[src/rtl/led_remote_pkg.sv]
// Shared encodings for the LED remote: debouncer states, controller states, step request.
package led_remote_pkg;

  localparam logic [1:0] BTN_IDLE  = 2'd0;
  localparam logic [1:0] BTN_WAIT  = 2'd1;
  localparam logic [1:0] BTN_PRESS = 2'd2;
  localparam logic [1:0] BTN_HELD  = 2'd3;

  typedef enum logic [1:0] {
    CTL_IDLE = 2'd0,
    CTL_UP   = 2'd1,
    CTL_DOWN = 2'd2
  } ctl_state_e;

  typedef struct packed {
    logic up;
    logic dn;
  } step_req_t;

  // Pressed or held: the owning button is still down.
  function automatic logic btn_active(logic [1:0] st);
    return (st == BTN_PRESS) || (st == BTN_HELD);
  endfunction

endpackage

[src/rtl/led_pwm.sv]
// PWM stage: free-running counter 0..MAX_LEVEL-1 with a registered level comparator.
module led_pwm #(
  parameter int LW        = 4,
  parameter int MAX_LEVEL = 15
) (
  input  logic          clk,
  input  logic          rst_n,
  input  logic [LW-1:0] level,
  output logic          pwm_out
);

  localparam logic [LW-1:0] CNT_LAST = LW'(MAX_LEVEL - 1);

  logic [LW-1:0] pwm_cnt_q, pwm_cnt_d;
  logic          pwm_out_q, pwm_out_d;

  always_comb begin
    pwm_cnt_d = (pwm_cnt_q == CNT_LAST) ? '0 : pwm_cnt_q + 1'b1;
    pwm_out_d = (pwm_cnt_q < level);
  end

  always_ff @(posedge clk or negedge rst_n) begin
    if (!rst_n) begin
      pwm_cnt_q <= '0;
      pwm_out_q <= 1'b0;
    end else begin
      pwm_cnt_q <= pwm_cnt_d;
      pwm_out_q <= pwm_out_d;
    end
  end

  assign pwm_out = pwm_out_q;

endmodule

[src/rtl/led_level_controller.sv]
// Button ownership FSM, hold/auto-repeat timing and LED level register feeding led_pwm.
// Define LEVEL_WRAP_EN to wrap the level at its ends instead of saturating.
module led_level_controller
  import led_remote_pkg::*;
#(
  parameter int LW         = 4,
  parameter int MAX_LEVEL  = 15,
  parameter int INIT_LEVEL = 8,
  parameter int HOLD_DLY   = 25000000,
  parameter int RPT_PER    = 5000000
) (
  input  logic          clk,
  input  logic          rst_n,
  input  logic [1:0]    up_st,
  input  logic [1:0]    down_st,
  output logic [LW-1:0] level,
  output logic          step_pulse,
  output logic          at_max,
  output logic          at_min,
  output logic          pwm_out
);

  localparam logic [LW-1:0] MAX_L     = LW'(MAX_LEVEL);
  localparam logic [LW-1:0] INIT_L    = LW'(INIT_LEVEL);
  localparam logic [31:0]   HOLD_LAST = 32'(HOLD_DLY - 1);
  localparam logic [31:0]   RELOAD    = 32'(HOLD_DLY - RPT_PER);

  ctl_state_e    state_q, state_d;
  logic [31:0]   hold_cnt_q, hold_cnt_d;
  logic [LW-1:0] level_q, level_d;
  logic          step_pulse_q, step_pulse_d;
  step_req_t     step;

  always_comb begin
    state_d    = state_q;
    hold_cnt_d = hold_cnt_q;
    step       = '0;
    unique case (state_q)
      CTL_IDLE: begin
        hold_cnt_d = '0;
        if (up_st == BTN_PRESS && down_st != BTN_PRESS) begin
          step.up = 1'b1;
          state_d = CTL_UP;
        end else if (down_st == BTN_PRESS && up_st != BTN_PRESS) begin
          step.dn = 1'b1;
          state_d = CTL_DOWN;
        end
      end
      CTL_UP: begin
        if (btn_active(up_st)) begin
          // Reload below the hold threshold so later repeats land every RPT_PER cycles.
          if (hold_cnt_q == HOLD_LAST) begin
            step.up    = 1'b1;
            hold_cnt_d = RELOAD;
          end else begin
            hold_cnt_d = hold_cnt_q + 32'd1;
          end
        end else begin
          state_d    = CTL_IDLE;
          hold_cnt_d = '0;
        end
      end
      CTL_DOWN: begin
        if (btn_active(down_st)) begin
          if (hold_cnt_q == HOLD_LAST) begin
            step.dn    = 1'b1;
            hold_cnt_d = RELOAD;
          end else begin
            hold_cnt_d = hold_cnt_q + 32'd1;
          end
        end else begin
          state_d    = CTL_IDLE;
          hold_cnt_d = '0;
        end
      end
      default: begin
        state_d    = CTL_IDLE;
        hold_cnt_d = '0;
      end
    endcase
  end

  always_comb begin
    level_d      = level_q;
    step_pulse_d = 1'b0;
    if (step.up) begin
      if (level_q == MAX_L) begin
`ifdef LEVEL_WRAP_EN
        level_d      = '0;
        step_pulse_d = 1'b1;
`else
        level_d      = level_q;
`endif
      end else begin
        level_d      = level_q + 1'b1;
        step_pulse_d = 1'b1;
      end
    end else if (step.dn) begin
      if (level_q == '0) begin
`ifdef LEVEL_WRAP_EN
        level_d      = MAX_L;
        step_pulse_d = 1'b1;
`else
        level_d      = level_q;
`endif
      end else begin
        level_d      = level_q - 1'b1;
        step_pulse_d = 1'b1;
      end
    end
  end

  always_ff @(posedge clk or negedge rst_n) begin
    if (!rst_n) begin
      state_q      <= CTL_IDLE;
      hold_cnt_q   <= '0;
      level_q      <= INIT_L;
      step_pulse_q <= 1'b0;
    end else begin
      state_q      <= state_d;
      hold_cnt_q   <= hold_cnt_d;
      level_q      <= level_d;
      step_pulse_q <= step_pulse_d;
    end
  end

  assign level      = level_q;
  assign step_pulse = step_pulse_q;
  assign at_max     = (level_q == MAX_L);
  assign at_min     = (level_q == '0);

  led_pwm #(
    .LW        (LW),
    .MAX_LEVEL (MAX_LEVEL)
  ) u_pwm (
    .clk     (clk),
    .rst_n   (rst_n),
    .level   (level_q),
    .pwm_out (pwm_out)
  );

endmodule

[config.mk]
export PLATFORM = ihp-sg13g2
export DESIGN_NAME = led_level_controller
export DESIGN_NICKNAME = d
export VERILOG_FILES = /design/src/rtl/led_remote_pkg.sv /design/src/rtl/led_pwm.sv /design/src/rtl/led_level_controller.sv
export SDC_FILE = /design/constraint.sdc
export NUM_CORES = 1
export LEC_CHECK = 0
export BUFFER_PORTS_ARGS = -buffer_cell sg13g2_buf_4
export CORE_MARGIN = 20
export CORE_UTILIZATION = 40
export CTS_BUF_LIST = sg13g2_buf_4 sg13g2_buf_8
export CTS_CLUSTER_DIAMETER = 100
export CTS_CLUSTER_SIZE = 8
export DETAILED_ROUTE_END_ITERATION = 10
export SYNTH_ARGS = -nofsm -noshare
export SYNTH_HDL_FRONTEND = slang
export SYNTH_SLANG_ARGS = --single-unit
export TNS_END_PERCENT = 50
[constraint.sdc]
create_clock -name clk -period 2.6 [get_ports clk]
set_input_delay 0.52 -clock clk [delete_from_list [all_inputs] [get_ports clk]]
set_output_delay 0.52 -clock clk [all_outputs]
set_load 0.02 [all_outputs]
## After elaboration in Yosys (flattened, before gate mapping)

Cells that the tools add are included.

| operators by class | value |
|---|---|
| bitwise operators | 0 |
| multiply operators | 0 |
| muxes and demuxes | 26 |
| reductions and logical operators | 9 |
| shifts and indexed selects | 0 |
| $lt $le $gt $ge | 1 |
| equality and inequality tests | 16 |
| add/sub/neg operators | 4 |
| divide/modulo/power cells | 0 |

Operator list:

| cell | number |
|---|---|
| $mux 32 | 3 |
| $pmux 32 s2 | 1 |
| $add 32x1->32 const B | 1 |
| $eq 32x25->1 const B | 1 |
| $mux 4 | 5 |
| $eq 2x2->1 const B | 5 |
| $mux 1 | 10 |
| $ne 2x2->1 const B | 5 |
| $add 4x1->4 const B | 2 |
| $eq 4x4->1 const B | 2 |
| $mux 2 | 4 |
| $pmux 2 s3 | 1 |
| $reduce_and 3->1 | 2 |
| $logic_not 4->1 | 1 |
| $lt 4x4->1 | 1 |
| $pmux 1 s2 | 2 |
| $sub 4x1->4 const B | 1 |
| $ne 3x3->1 const B | 1 |
| $eq 2x1->1 const B | 1 |
| $logic_and 1x1->1 | 2 |
| $logic_not 2->1 | 1 |
| $logic_or 1x1->1 | 2 |
| $ne 2x1->1 const B | 1 |
| $reduce_bool 2->1 | 1 |

| word-level totals | value |
|---|---|
| output and inout port bits | 8 |
| memory bits (read-only) | 0 |
| memories kept | 0 |
| word-level logic and storage cells | 62 |
| latch bits | 0 |
| register bits | 44 |
| memory bits (writable) | 0 |

## Depth between registers and ports, before layout

Gate-level depths: netlist of the first run.

| depth | value |
|---|---|
| depth after elaboration | 7 |
| mapped depth | 7 |
| depth with buffers taken out | 6 |

## By module

A second synthesis of the first run with hierarchy kept.

| unflattened totals | value |
|---|---|
| cell total of the unflattened synthesis | 242 |
| area total of the unflattened synthesis | 4,115.0 um^2 |

By module, submodules not included:

| module | seq. area each (um^2) | times used | cells each | area each (um^2) |
|---|---|---|---|---|
| led_level_controller | 1,910.6 | 1 | 215 | 3,657.8 |
| led_pwm | 244.9 | 1 | 27 | 457.2 |

## Least setup slack after synthesis of the first run

OpenSTA, ideal clock, no wires.

| timing | value |
|---|---|
| kind | input-to-reg |
| from | input up_st[1] |
| to | register level_q[2] (netlist: level[2]) |
| stages on the path | 6 |
| buffers on the path | 0 |
| path slack | 1.270 ns |
| arrival time | 1.204 ns |
| required time | 2.474 ns |
| cell sequence | nand3b_1 -> nor3_1 -> nand4_1 -> a21oi_1 -> o21ai_1 -> xnor2_1 |

| between the ends | value |
|---|---|
| word-level cells in the longest chain between the ends | 7 |
| elaborated cells on any way between the ends | 17 |
| those cells by class | 5 x eq/ne; 7 x mux; 5 x reduce/logical |

RTL lines:

| element | line | RTL |
|---|---|---|
| start: declaration | led_level_controller.sv:14 | `input logic [1:0] up_st,` |
| $ne 2x2->1 | led_level_controller.sv:44 | `end else if (down_st == BTN_PRESS && up_st != BTN_PRESS) begin` |
| $logic_and 1x1->1 | led_level_controller.sv:44 |  |
| $mux 1 | led_level_controller.sv:44 |  |
| $mux 1 | led_level_controller.sv:41 | `if (up_st == BTN_PRESS && down_st != BTN_PRESS) begin` |
| $pmux 1 s2 | led_level_controller.sv:38 | `unique case (state_q)` |
| $reduce_bool 2->1 (no source line) | n/a |  |
| $reduce_and 3->1 (no source line) | n/a |  |
| end signal: assignment | led_level_controller.sv:122 | `level_q <= level_d;` |
| end: declaration | led_level_controller.sv:30 | `logic [LW-1:0] level_q, level_d;` |

Several ways; a longest one is shown, not always the timed one.
A chain may end at the register's enable or synchronous reset.

## Worst setup path in the final report of the first run

| timing | value |
|---|---|
| from | register hold_cnt_q[0] |
| to | register hold_cnt_q[18] |

| between the ends | value |
|---|---|
| word-level cells in the longest chain between the ends | 4 |
| elaborated cells on any way between the ends | 6 |
| those cells by class | 1 x add/sub; 1 x eq/ne; 4 x mux |

RTL lines:

| element | line | RTL |
|---|---|---|
| start: declaration | led_level_controller.sv:29 | `logic [31:0] hold_cnt_q, hold_cnt_d;` |
| start signal: assignment | led_level_controller.sv:121 | `hold_cnt_q <= hold_cnt_d;` |
| $add 32x1->32 / $eq 32x25->1 (equally long branches) | n/a |  |
| $mux 32 * | led_level_controller.sv:52, led_level_controller.sv:65 |  |
| $mux 32 (on tied branches) | led_level_controller.sv:64, led_level_controller.sv:50 |  |
| $pmux 32 s2 * | led_level_controller.sv:38 |  |
| named net hold_cnt_d[18] | led_level_controller.sv:29 |  |

Mark *: on every way through the listed nets, which the timed path passes. The rest lies on a longest branch.

==> results.json, run 1 <==
{
  "clockBufferDepth": 2,
  "htree_levels": 3,
  "numCtsBuffers": 9,
  "synth_area_leaders": "dfrbpq_1 (52%), nor2_1 (7.0%), xnor2_1 (5.6%)",
  "rows": 26,
  "via_per_inst": 6.212,
  "fin_skew_ns": 0.008391,
  "gp_congestion": 0.4531,
  "worstSetupEndpointType": "register",
  "tightest_slew_ns": 0.4563,
  "seqPwrFrac_pct": 67.0,
  "clkPwrFrac_pct": 19.0,
  "switching_share_pct": 19.60,
  "period_share_pct": 65.64,
  "critPathLaunchType": "register",
  "reg2reg_depth": 6,
  "grt_max_degree": 9,
  "drive_above_1_share_pct": 8.993,
  "antenna_left": 0,
  "start_util_pct": 41.58,
  "synth_top_area_share_pct": 51.83,
  "root_buffer": "buf_4",
  "die_w_um": 142.0,
  "grt_usage_pct": 4.579,
  "criticalPathCategory": "register to register",
  "rsz0062_at_grt": "false",
  "hold_viol_final": 0,
  "cp_data_required_time_ns": 2.71,
  "ys_ff_latch": 44,
  "max_cap_violations": 0,
  "place_ws_ns": 0.8834,
  "r2r-start": "hold_cnt_q[0]",
  "io_pins": 14,
  "yosysSeqAreaShare_pct": 51.83,
  "synth_area_sq_um": 4159,
  "final-max-slew-violation-count": 0,
  "vias": 1727,
  "grt_overflow": 0,
  "numPortBuffers": 13,
  "chipHeight_um": 142.0,
  "p_int_uw": 1199,
  "core_sq_um": 10000,
  "drv_fanout": 0,
  "tns_ns": 0,
  "grt_pass1_vias": 1782,
  "wl_mm": 6.260,
  "holdPathEnd": "u_pwm.pwm_cnt_q[0]",
  "worstHoldPathCells": 1,
  "min_period_ns": 1.707,
  "netSwitchingPower_uw": 292.2,
  "tap_cells": 0,
  "dp.cells": 265,
  "outcome": "finished clean",
  "maxSlewHeadroom_pct": 81.80,
  "grt_pass1_wl_mm": 10.19,
  "antenna_cells": 0,
  "avgSynthCellArea_sq_um": 16.90,
  "n_fill_cell": 623,
  "hpwl_mm": 4.704,
  "setup_viol": 0,
  "ys_types": 26,
  "cts_setup_buffers": 0,
  "synth_top_area_cell": "dfrbpq_1",
  "firstDrtPassIters": 4,
  "worstSkewPairLatency_ns": 0.24,
  "min-delay-start": "u_pwm.pwm_cnt_q[0]",
  "critPathMaxFanout": 8,
  "nets": 282,
  "vdd_drop_max_v": 0.003200,
  "max_clock_freq_mhz": 585.9,
  "syn-num-nets": 252,
  "drt_iter0_markers": 95,
  "comb_power_share_pct": 13.9,
  "r2r-end": "hold_cnt_q[18]",
  "drc": 0,
  "worstPathArrival_ns": 1.82,
  "stdcell_count": 278,
  "cts_resized": 0,
  "multi_input_area_sq_um": 1909,
  "cts_hold_buf": 0,
  "syn_to_final_growth_pct": 9.250,
  "p_total_uw": 1491,
  "antenna_found_initial": 0,
  "seqCellArea_sq_um": 2156,
  "tritoncts": "done",
  "design.die.area_sq_um": 20150,
  "wire_per_inst_um": 22.52,
  "cts_sinks": 44,
  "path_clk_slew_ns": 0.05,
  "synth_cells": 246,
  "regToRegSetupSlack_ns": 0.89,
  "worst_slack_ns": 0.8934,
  "hold_path_class": "register to register",
  "power_leakage_uw": 0.3517,
  "pwr_density_cell_nw_per_um2": 328.2,
  "ys_warn_count": 1
}
[sequential cells by signal, summed over array words and instances, names as in the netlist]
name	count
hold_cnt_q	32
step_pulse	1
state_q	2
u_pwm.pwm_cnt_q	4
level	4
u_pwm.pwm_out	1
[power by group through the flow]
| stage | clock [uW] | sequential, uW | combinational (uW) |
|---|---|---|---|
| 3_3_place_gp | 0 | 1010 | 211 |
| 2_1_floorplan | 0 | 1020 | 103 |
| 4_1_cts | 292 | 1000 | 213 |
| 6_report | 284 | 999 | 208 |
| 3_5_place_dp | 0 | 1010 | 212 |
| 5_1_grt | 319 | 1000 | 233 |
[worst max-delay path by stage]
| stage | startpoint | end | slack, ns | depth (start not counted) |
|---|---|---|---|---|
| global route | hold_cnt_q[0] | hold_cnt_q[18] | 0.72 | 6 |
| CTS | hold_cnt_q[0] | hold_cnt_q[18] | 0.87 | 6 |
| global placement | hold_cnt_q[0] | hold_cnt_q[17] | 0.95 | 5 |
| finish | hold_cnt_q[0] | hold_cnt_q[18] | 0.89 | 6 |
| floorplan | up_st[1] | level[2] | 1.27 | 6 |
| detailed placement | hold_cnt_q[0] | hold_cnt_q[18] | 0.88 | 6 |
[final cells by class]
| class | instances | area share (%) |
|---|---|---|
| Clock inverter | 4 | 0.4792 |
| Inverter | 12 | 1.438 |
| Multi-Input combinational cell | 186 | 42.01 |
| Timing Repair Buffer | 23 | 5.751 |
| Clock buffer | 9 | 2.875 |
| Sequential cell | 44 | 47.44 |
[layout by cell type (no fill, tap or decap), drive strengths merged]
| cell | instances |
|---|---|
| dfrbpq | 44 |
| nor2 | 41 |
| buf | 32 |
| nand2 | 20 |
| inv | 16 |
| xnor2 | 16 |
| xor2 | 14 |
| o21ai | 11 |
| nand3 | 11 |
| nand4 | 11 |
| and4 | 10 |
| nor3 | 9 |
| nand2b | 8 |
| a21oi | 7 |
| nor4 | 7 |
| and2 | 5 |
| nor2b | 3 |
| a22oi | 3 |
| and3 | 2 |
| mux2 | 2 |
| a21o | 2 |
| nand3b | 2 |
| or4 | 1 |
| a221oi | 1 |
[kinds of logic (layout without fill, tap and decap cells)]
| group | count (synthesis) | in the layout | synth area share [%] |
|---|---|---|---|
| flops | 44 | 44 | 51.83 |
| mux | 2 | 2 | 0.8726 |
| simple gates | 130 | 130 | 28.88 |
| xor+xnor | 30 | 30 | 10.47 |
| buf+inv | 16 | 48 | 2.269 |
| compound gates | 24 | 24 | 5.669 |
[per-stage QoR]
step	util (%)	cell area, sq um	hold slack (ns)
2_1_floorplan	-	4159	0.2766
3_3_place_gp	43.90	4391	0.3049
3_5_place_dp	43.90	4391	0.3091
4_1_cts	45.43	4543	0.3237
5_1_grt	45.43	4543	0.3481
6_report	45.43	4543	0.3174
[worst max-delay path, stage by stage (launching register included)]
cell      delay (ns)
dfrbpq_1        0.24
and4_1          0.23
nand4_1         0.42
nor3_1          0.36
nand3_1         0.16
xor2_1          0.12
nor2_1          0.05
[Yosys cell counts (all sizes together)]
master / n
nand2b: 8
xnor2: 16
or4: 1
xor2: 14
nor2: 41
nand2: 20
o21ai: 11
a21oi: 7
mux2: 2
and4: 10
nand3: 11
and2: 5
nand4: 11
a22oi: 3
nand3b: 2
nor2b: 3
a221oi: 1
a21o: 2
and3: 2
dfrbpq: 44
nor4: 7
buf: 4
inv: 12
nor3: 9
[layer usage]
layer	vias up	routed length, um	global-route usage, %
Metal4	0	86	0
Metal3	17	2769	7.717
Metal2	765	3404	10.97
Metal1	945	-	-
Metal5	-	0	0
(Power assumes the default switching activity.)
==> run 2: changes to the inputs <==
--- a/config.mk
+++ b/config.mk
@@ -5,6 +5,7 @@
 export SDC_FILE = /design/constraint.sdc
 export NUM_CORES = 1
 export LEC_CHECK = 0
+export ABC_AREA = 1
 export BUFFER_PORTS_ARGS = -buffer_cell sg13g2_buf_4
 export CORE_MARGIN = 20
 export CORE_UTILIZATION = 40
==> constraint.sdc (replaced) <==
create_clock -name clk -period 1.6 [get_ports clk]
set_input_delay 0.32 -clock clk [delete_from_list [all_inputs] [get_ports clk]]
set_output_delay 0.32 -clock clk [all_outputs]
set_load 0.02 [all_outputs]
==> run 2 against run 1 <==
The run now ends with setup timing unresolved; clock skew down 0.0033 ns; critical path depth up 8; design area up 2.2%; non-clock buffer count up 38; highest routed layer unchanged.
==> results.json, run 2 <==
{
  "outcome": "finished, violations left",
  "violations": "setup timing",
  "drt_iter0_markers": 62,
  "tap_cells": 0,
  "syn_to_final_growth_pct": 20.53,
  "whs_ns": 0.2758,
  "start_util_pct": 41.65,
  "antenna_found_initial": 0,
  "numCtsBuffers": 9,
  "grt_pass1_wl_mm": 10.68,
  "critPathMaxFanout": 3,
  "rows": 25,
  "grt_pass1_vias": 1874,
  "cts_hold_buf": 0,
  "max_cap_violations": 0,
  "root_buffer": "buf_4",
  "metal2Wirelength_mm": 3.399,
  "setup_viol": 8,
  "numPortBuffers": 13,
  "hold_path_class": "register to register",
  "place_area_sq_um": 4278,
  "nets": 326,
  "max_clock_freq_mhz": 553.2,
  "htree_levels": 3,
  "design.die.area_sq_um": 19090,
  "clockBufferDepth": 2,
  "place_ws_ns": -0.1723,
  "critPathLaunch": "hold_cnt_q[1]",
  "yosysMostFrequentCell": "dfrbpq_1",
  "p_total_uw": 2455,
  "firstDrtPassIters": 4,
  "routed-wl-metal3_mm": 2.876,
  "die_w_um": 138.2,
  "grt_overflow": 0,
  "cp_data_required_time_ns": 1.71,
  "grt_max_degree": 9,
  "via_per_inst": 5.540,
  "chipHeight_um": 138.2,
  "vdd_drop_max_v": 0.003050,
  "ys_ff_latch": 44,
  "r2r-start": "hold_cnt_q[1]",
  "final_cell_mix": "dfrbpq_1 (43), inv_1 (40), buf_1 (40)",
  "vias": 1784,
  "wl_mm": 6.360,
  "drv_fanout": 0,
  "worstSetupEndpointType": "register",
  "power_leakage_uw": 0.3038,
  "drc": 0,
  "path_clk_slew_ns": 0.05,
  "n_fill_cell": 561,
  "io_pins": 14,
  "wire_per_inst_um": 19.75,
  "maxSlewHeadroom_pct": 90.80,
  "syn-num-nets": 256,
  "synth_cells": 250,
  "avgSynthCellArea_sq_um": 15.42,
  "final_common_cell": "dfrbpq_1",
  "min-delay-start": "u_pwm.pwm_cnt_q[0]",
  "pwr_density_cell_nw_per_um2": 528.4,
  "grt_usage_pct": 4.898,
  "worstPathArrival_ns": 1.92,
  "multi_input_area_sq_um": 1511,
  "antenna_left": 0,
  "final_util_pct": 50.20,
  "period_share_pct": 113.0,
  "ys_types": 23,
  "yosysSeqAreaShare_pct": 55.93,
  "synth_top_area_cell": "dfrbpq_1",
  "worst_slack_ns": -0.2078,
  "regMostFlops": "hold_cnt_q",
  "synth_area_sq_um": 3854,
  "ys.flop_type": "dfrbpq_1",
  "tritoncts": "done",
  "seqCellArea_sq_um": 2157,
  "drive_above_1_share_pct": 19.25,
  "hpwl_mm": 4.543,
  "largest_reg_flops": 32,
  "final_cell_area_sq_um": 4645,
  "criticalPathCategory": "register to register",
  "synth_area_leaders": "dfrbpq_1 (56%), nor3_1 (7.1%), nor2_1 (6.8%)",
  "critPathLaunchType": "register",
  "final-max-slew-violation-count": 0,
  "hold_viol_final": 0,
  "netlist_top_cells_count": "dfrbpq_1 (44), inv_1 (43), nor2_1 (36), nand2_1 (30), nor3_1 (30)",
  "gp_congestion": 0.5045,
  "metal4_length_um": 84,
  "regToRegSetupSlack_ns": -0.21,
  "min_period_ns": 1.808,
  "fin_skew_ns": 0.005128,
  "antenna_cells": 0,
  "tightest_slew_ns": 0.2307,
  "worstSkewPairLatency_ns": 0.23,
  "rsz0062_at_grt": "true",
  "synth_top_area_share_pct": 55.93,
  "cts_sinks": 44,
  "ys_warn_count": 1,
  "core_sq_um": 9253
}
==> run 2: cell types whose count changed after synthesis, sizes merged, moves of 5 or more <==
cell	change
inv	+31
nand2	+12
xor2	-13
nand4	-5
and4	-10
nor3	+26
xnor2	-11
==> run 2: where the power goes <==
group,switching [uW],total (uW),internal [uW]
Clock,245,460,214
Sequential,44.1,1630,1590
Combinational,201,365,163
==> run 2: critical path, cell delays in order (launching register included) <==
cell and delay (ns):
dfrbpq_1 0.19, nand2_2 0.06, nor3_2 0.09, nand4_1 0.15, nor3_2 0.13, nand4_1 0.17
nor3_2 0.12, nand4_1 0.15, nor3_2 0.11, nand3_1 0.09, buf_4 0.10, nor3_2 0.11
nand2_2 0.08, nand2b_2 0.03, nor2b_2 0.09
==> run 2: per-stage QoR <==
stage	instances	setup TNS (ns)
floorplan	250	-1.699
detailed placement	293	-0.8091
finish	322	-1.233
global placement	293	-0.3883
global route	322	-2.726
CTS	326	-0.9428
==> run 2: worst paths after layout <==
check                                     end  cells past startpoint
max in group asynchronous      hold_cnt_q[14]                      3
max reg2reg                    hold_cnt_q[31]                     14
min                        u_pwm.pwm_cnt_q[0]                      1
min in group asynchronous            level[1]                      1
min reg2reg                u_pwm.pwm_cnt_q[0]                      1
max                            hold_cnt_q[31]                     14
==> run 2: metal layers <==
layer / track usage, % / share of wire, %
Metal4: 0 / 1.3
Metal2: 12.18 / 53
Metal3: 7.932 / 45
Metal5: 0 / 0
==> run 2: cells by family (layout without fill, tap and decap cells) <==
family | after synthesis | count (layout) | share of synthesized area [%]
DFF | 44 | 44 | 55.93
AOI/OAI and AO/OA | 20 | 20 | 4.754
buffers and inverters | 45 | 117 | 6.450
and+or+nand+nor | 135 | 135 | 30.60
xor gates and xnor gates | 6 | 6 | 2.260
==> run 2: timing repair <==
action | 4_1_cts | 5_1_grt
endpoints found under the setup margin | 7 | 23
gates resized for setup | 8 | 20
pin swaps | 2 | 3
setup buffers | 20 | 4
==> run 2: layout make-up <==
class,count,area share (%)
timing repair buffer,61,12.42
multi-input combinational,161,32.54
clock inverter,4,0.4688
clock buffer,9,2.813
inverter,43,5.312
sequential,44,46.45
==> run 3: changes to the inputs <==
--- a/config.mk
+++ b/config.mk
@@ -5,7 +5,6 @@
 export SDC_FILE = /design/constraint.sdc
 export NUM_CORES = 1
 export LEC_CHECK = 0
-export ABC_AREA = 1
 export BUFFER_PORTS_ARGS = -buffer_cell sg13g2_buf_4
 export CORE_MARGIN = 20
 export CORE_UTILIZATION = 40
==> run 3 against run 2 <==
The flow now finishes without violations; core utilization decreased by 4.2 points; sequential share of layout area increased by 0.36 points; sequential power hardly changed; die area rose by 5.6%; design area decreased by 0.86%; largest cell class unchanged; total power down 1.2%; hold slack improved by 0.0024 ns; wire length is essentially flat; global-route usage down 0.26 points; setup slack improved by 0.35 ns.
==> results.json, run 3 (same netlist as run 1, synthesis figures left out) <==
{
  "critPathMostFrequentCell": "nand4_1",
  "period_share_pct": 91.40,
  "final_common_cell": "dfrbpq_1",
  "syn_to_final_growth_pct": 10.73,
  "drv_fanout": 0,
  "root_buffer": "buf_4",
  "r2r-end": "hold_cnt_q[30]",
  "grt_pass1_wl_mm": 10.56,
  "largest_reg_flops": 32,
  "antenna_found_initial": 0,
  "numCtsBuffers": 9,
  "worstHoldPathCells": 3,
  "path_clk_slew_ns": 0.05,
  "gp_congestion": 0.4531,
  "worst_path_max_delay_cell": "nor4_2",
  "rsz0062_at_grt": "false",
  "regToRegSetupSlack_ns": 0.14,
  "power_leakage_uw": 0.3551,
  "tritoncts": "done",
  "antenna_cells": 0,
  "cp_num_buf_inv": 0,
  "min-delay-start": "down_st[1]",
  "cp_data_required_time_ns": 1.71,
  "grt_pass1_vias": 1769,
  "wire_per_inst_um": 22.23,
  "final_cell_mix": "dfrbpq_1 (44), nor2_1 (40), buf_4 (22)",
  "drc": 0,
  "grt_max_degree": 9,
  "vdd_drop_max_v": 0.006462,
  "grt_overflow": 0,
  "numPortBuffers": 13,
  "tns_ns": 0,
  "regMostFlops": "hold_cnt_q",
  "grt_usage_pct": 4.640,
  "io_pins": 14,
  "place_ws_ns": 0.07719,
  "r2r-start": "hold_cnt_q[14]",
  "hold_path_class": "input pin to register",
  "wl_mm": 6.357,
  "tap_cells": 0,
  "outcome": "finished clean",
  "pwr_density_cell_nw_per_um2": 526.5,
  "drive_above_1_share_pct": 9.441,
  "holdPathEnd": "state_q[1]",
  "design.die.area_sq_um": 20150,
  "fin_skew_ns": 0.005642,
  "cts_sinks": 44,
  "die_w_um": 142.0,
  "criticalPathCategory": "register to register",
  "firstDrtPassIters": 4,
  "crit_family": "simple AND/OR/NAND/NOR gates",
  "critPathMaxStageDelay_ns": 0.28,
  "rows": 26,
  "maxSlewHeadroom_pct": 88.52,
  "max_cap_violations": 0,
  "hpwl_mm": 4.735,
  "core_sq_um": 10000,
  "via_per_inst": 6.343,
  "start_util_pct": 41.58,
  "drt_iter0_markers": 117,
  "critPathMaxFanout": 4,
  "final-max-slew-violation-count": 0,
  "min_period_ns": 1.462,
  "worstPathArrival_ns": 1.57,
  "crit_chain": "and4_1, nand4_1, nor4_2, nand4_1, xor2_1, nor2_2",
  "worst_slack_ns": 0.1376,
  "reg2reg_depth": 6,
  "antenna_left": 0,
  "worstSetupEndpointType": "register",
  "critPathLaunchType": "register",
  "clockBufferDepth": 2,
  "nets": 290,
  "htree_levels": 3,
  "vias": 1814,
  "chipHeight_um": 142.0,
  "setup_viol": 0,
  "hold_viol_final": 0,
  "worstSkewPairLatency_ns": 0.23,
  "tightest_slew_ns": 0.2879,
  "max_clock_freq_mhz": 683.8
}
run 3: worst max-delay path by stage:
stage	startpoint	end	slack, ns	cells after the start
2_1_floorplan	hold_cnt_q[13]	hold_cnt_q[30]	0.31	6
4_1_cts	hold_cnt_q[14]	hold_cnt_q[30]	0.05	6
5_1_grt	hold_cnt_q[14]	hold_cnt_q[28]	0.01	7
3_3_place_gp	hold_cnt_q[13]	hold_cnt_q[30]	0.10	6
6_report	hold_cnt_q[14]	hold_cnt_q[30]	0.14	6
3_5_place_dp	hold_cnt_q[13]	hold_cnt_q[30]	0.08	6
run 3: stage by stage:
step	hold WS [ns]	power, uW	instances	cell area, sq um	utilization, %
6_report	0.2782	2424	286	4605	46.05
3_5_place_dp	0.3074	1993	270	4431	44.30
2_1_floorplan	0.2766	1830	246	4159	-
5_1_grt	0.2603	2524	286	4605	46.05
3_3_place_gp	0.3094	1992	270	4431	44.30
4_1_cts	0.2718	2449	283	4583	45.83
run 3: timing repair:
| item | 4_1_cts | 5_1_grt |
|---|---|---|
| endpoints found under the hold margin | 0 | 0 |
| hold buffers | 0 | 0 |
| setup endpoints to repair | 0 | 3 |
| gates resized for setup | 0 | 0 |
| setup buffers | 0 | 3 |
run 3: routing by layer:
layer | global-route usage [%] | wire length [um] | up-vias
Metal5 | 0 | 0 | -
Metal4 | 0 | 191 | 2
Metal3 | 7.272 | 2825 | 34
Metal2 | 11.84 | 3339 | 810
Metal1 | - | - | 968
run 3: area by class of cell:
class	instances	area [sq um]
fill	591	5396
sequential	44	2156
multi-input combinational	186	1909
timing repair buffer	31	323.0
clock buffer	9	130.6
inverter	12	65.32
clock inverter	4	21.77
run 3: power breakdown:
part / internal [uW] / switching, uW
Clock: 214 / 245
Combinational: 156 / 184
Sequential: 1580 / 46.2
run 3: worst register-to-register path, delay by kind of cell (launching register included):
kind	cells	stage delay [ns]
XOR/XNOR	1	0.13
AND/OR/NAND/NOR	5	1.01
flip-flops	1	0.21
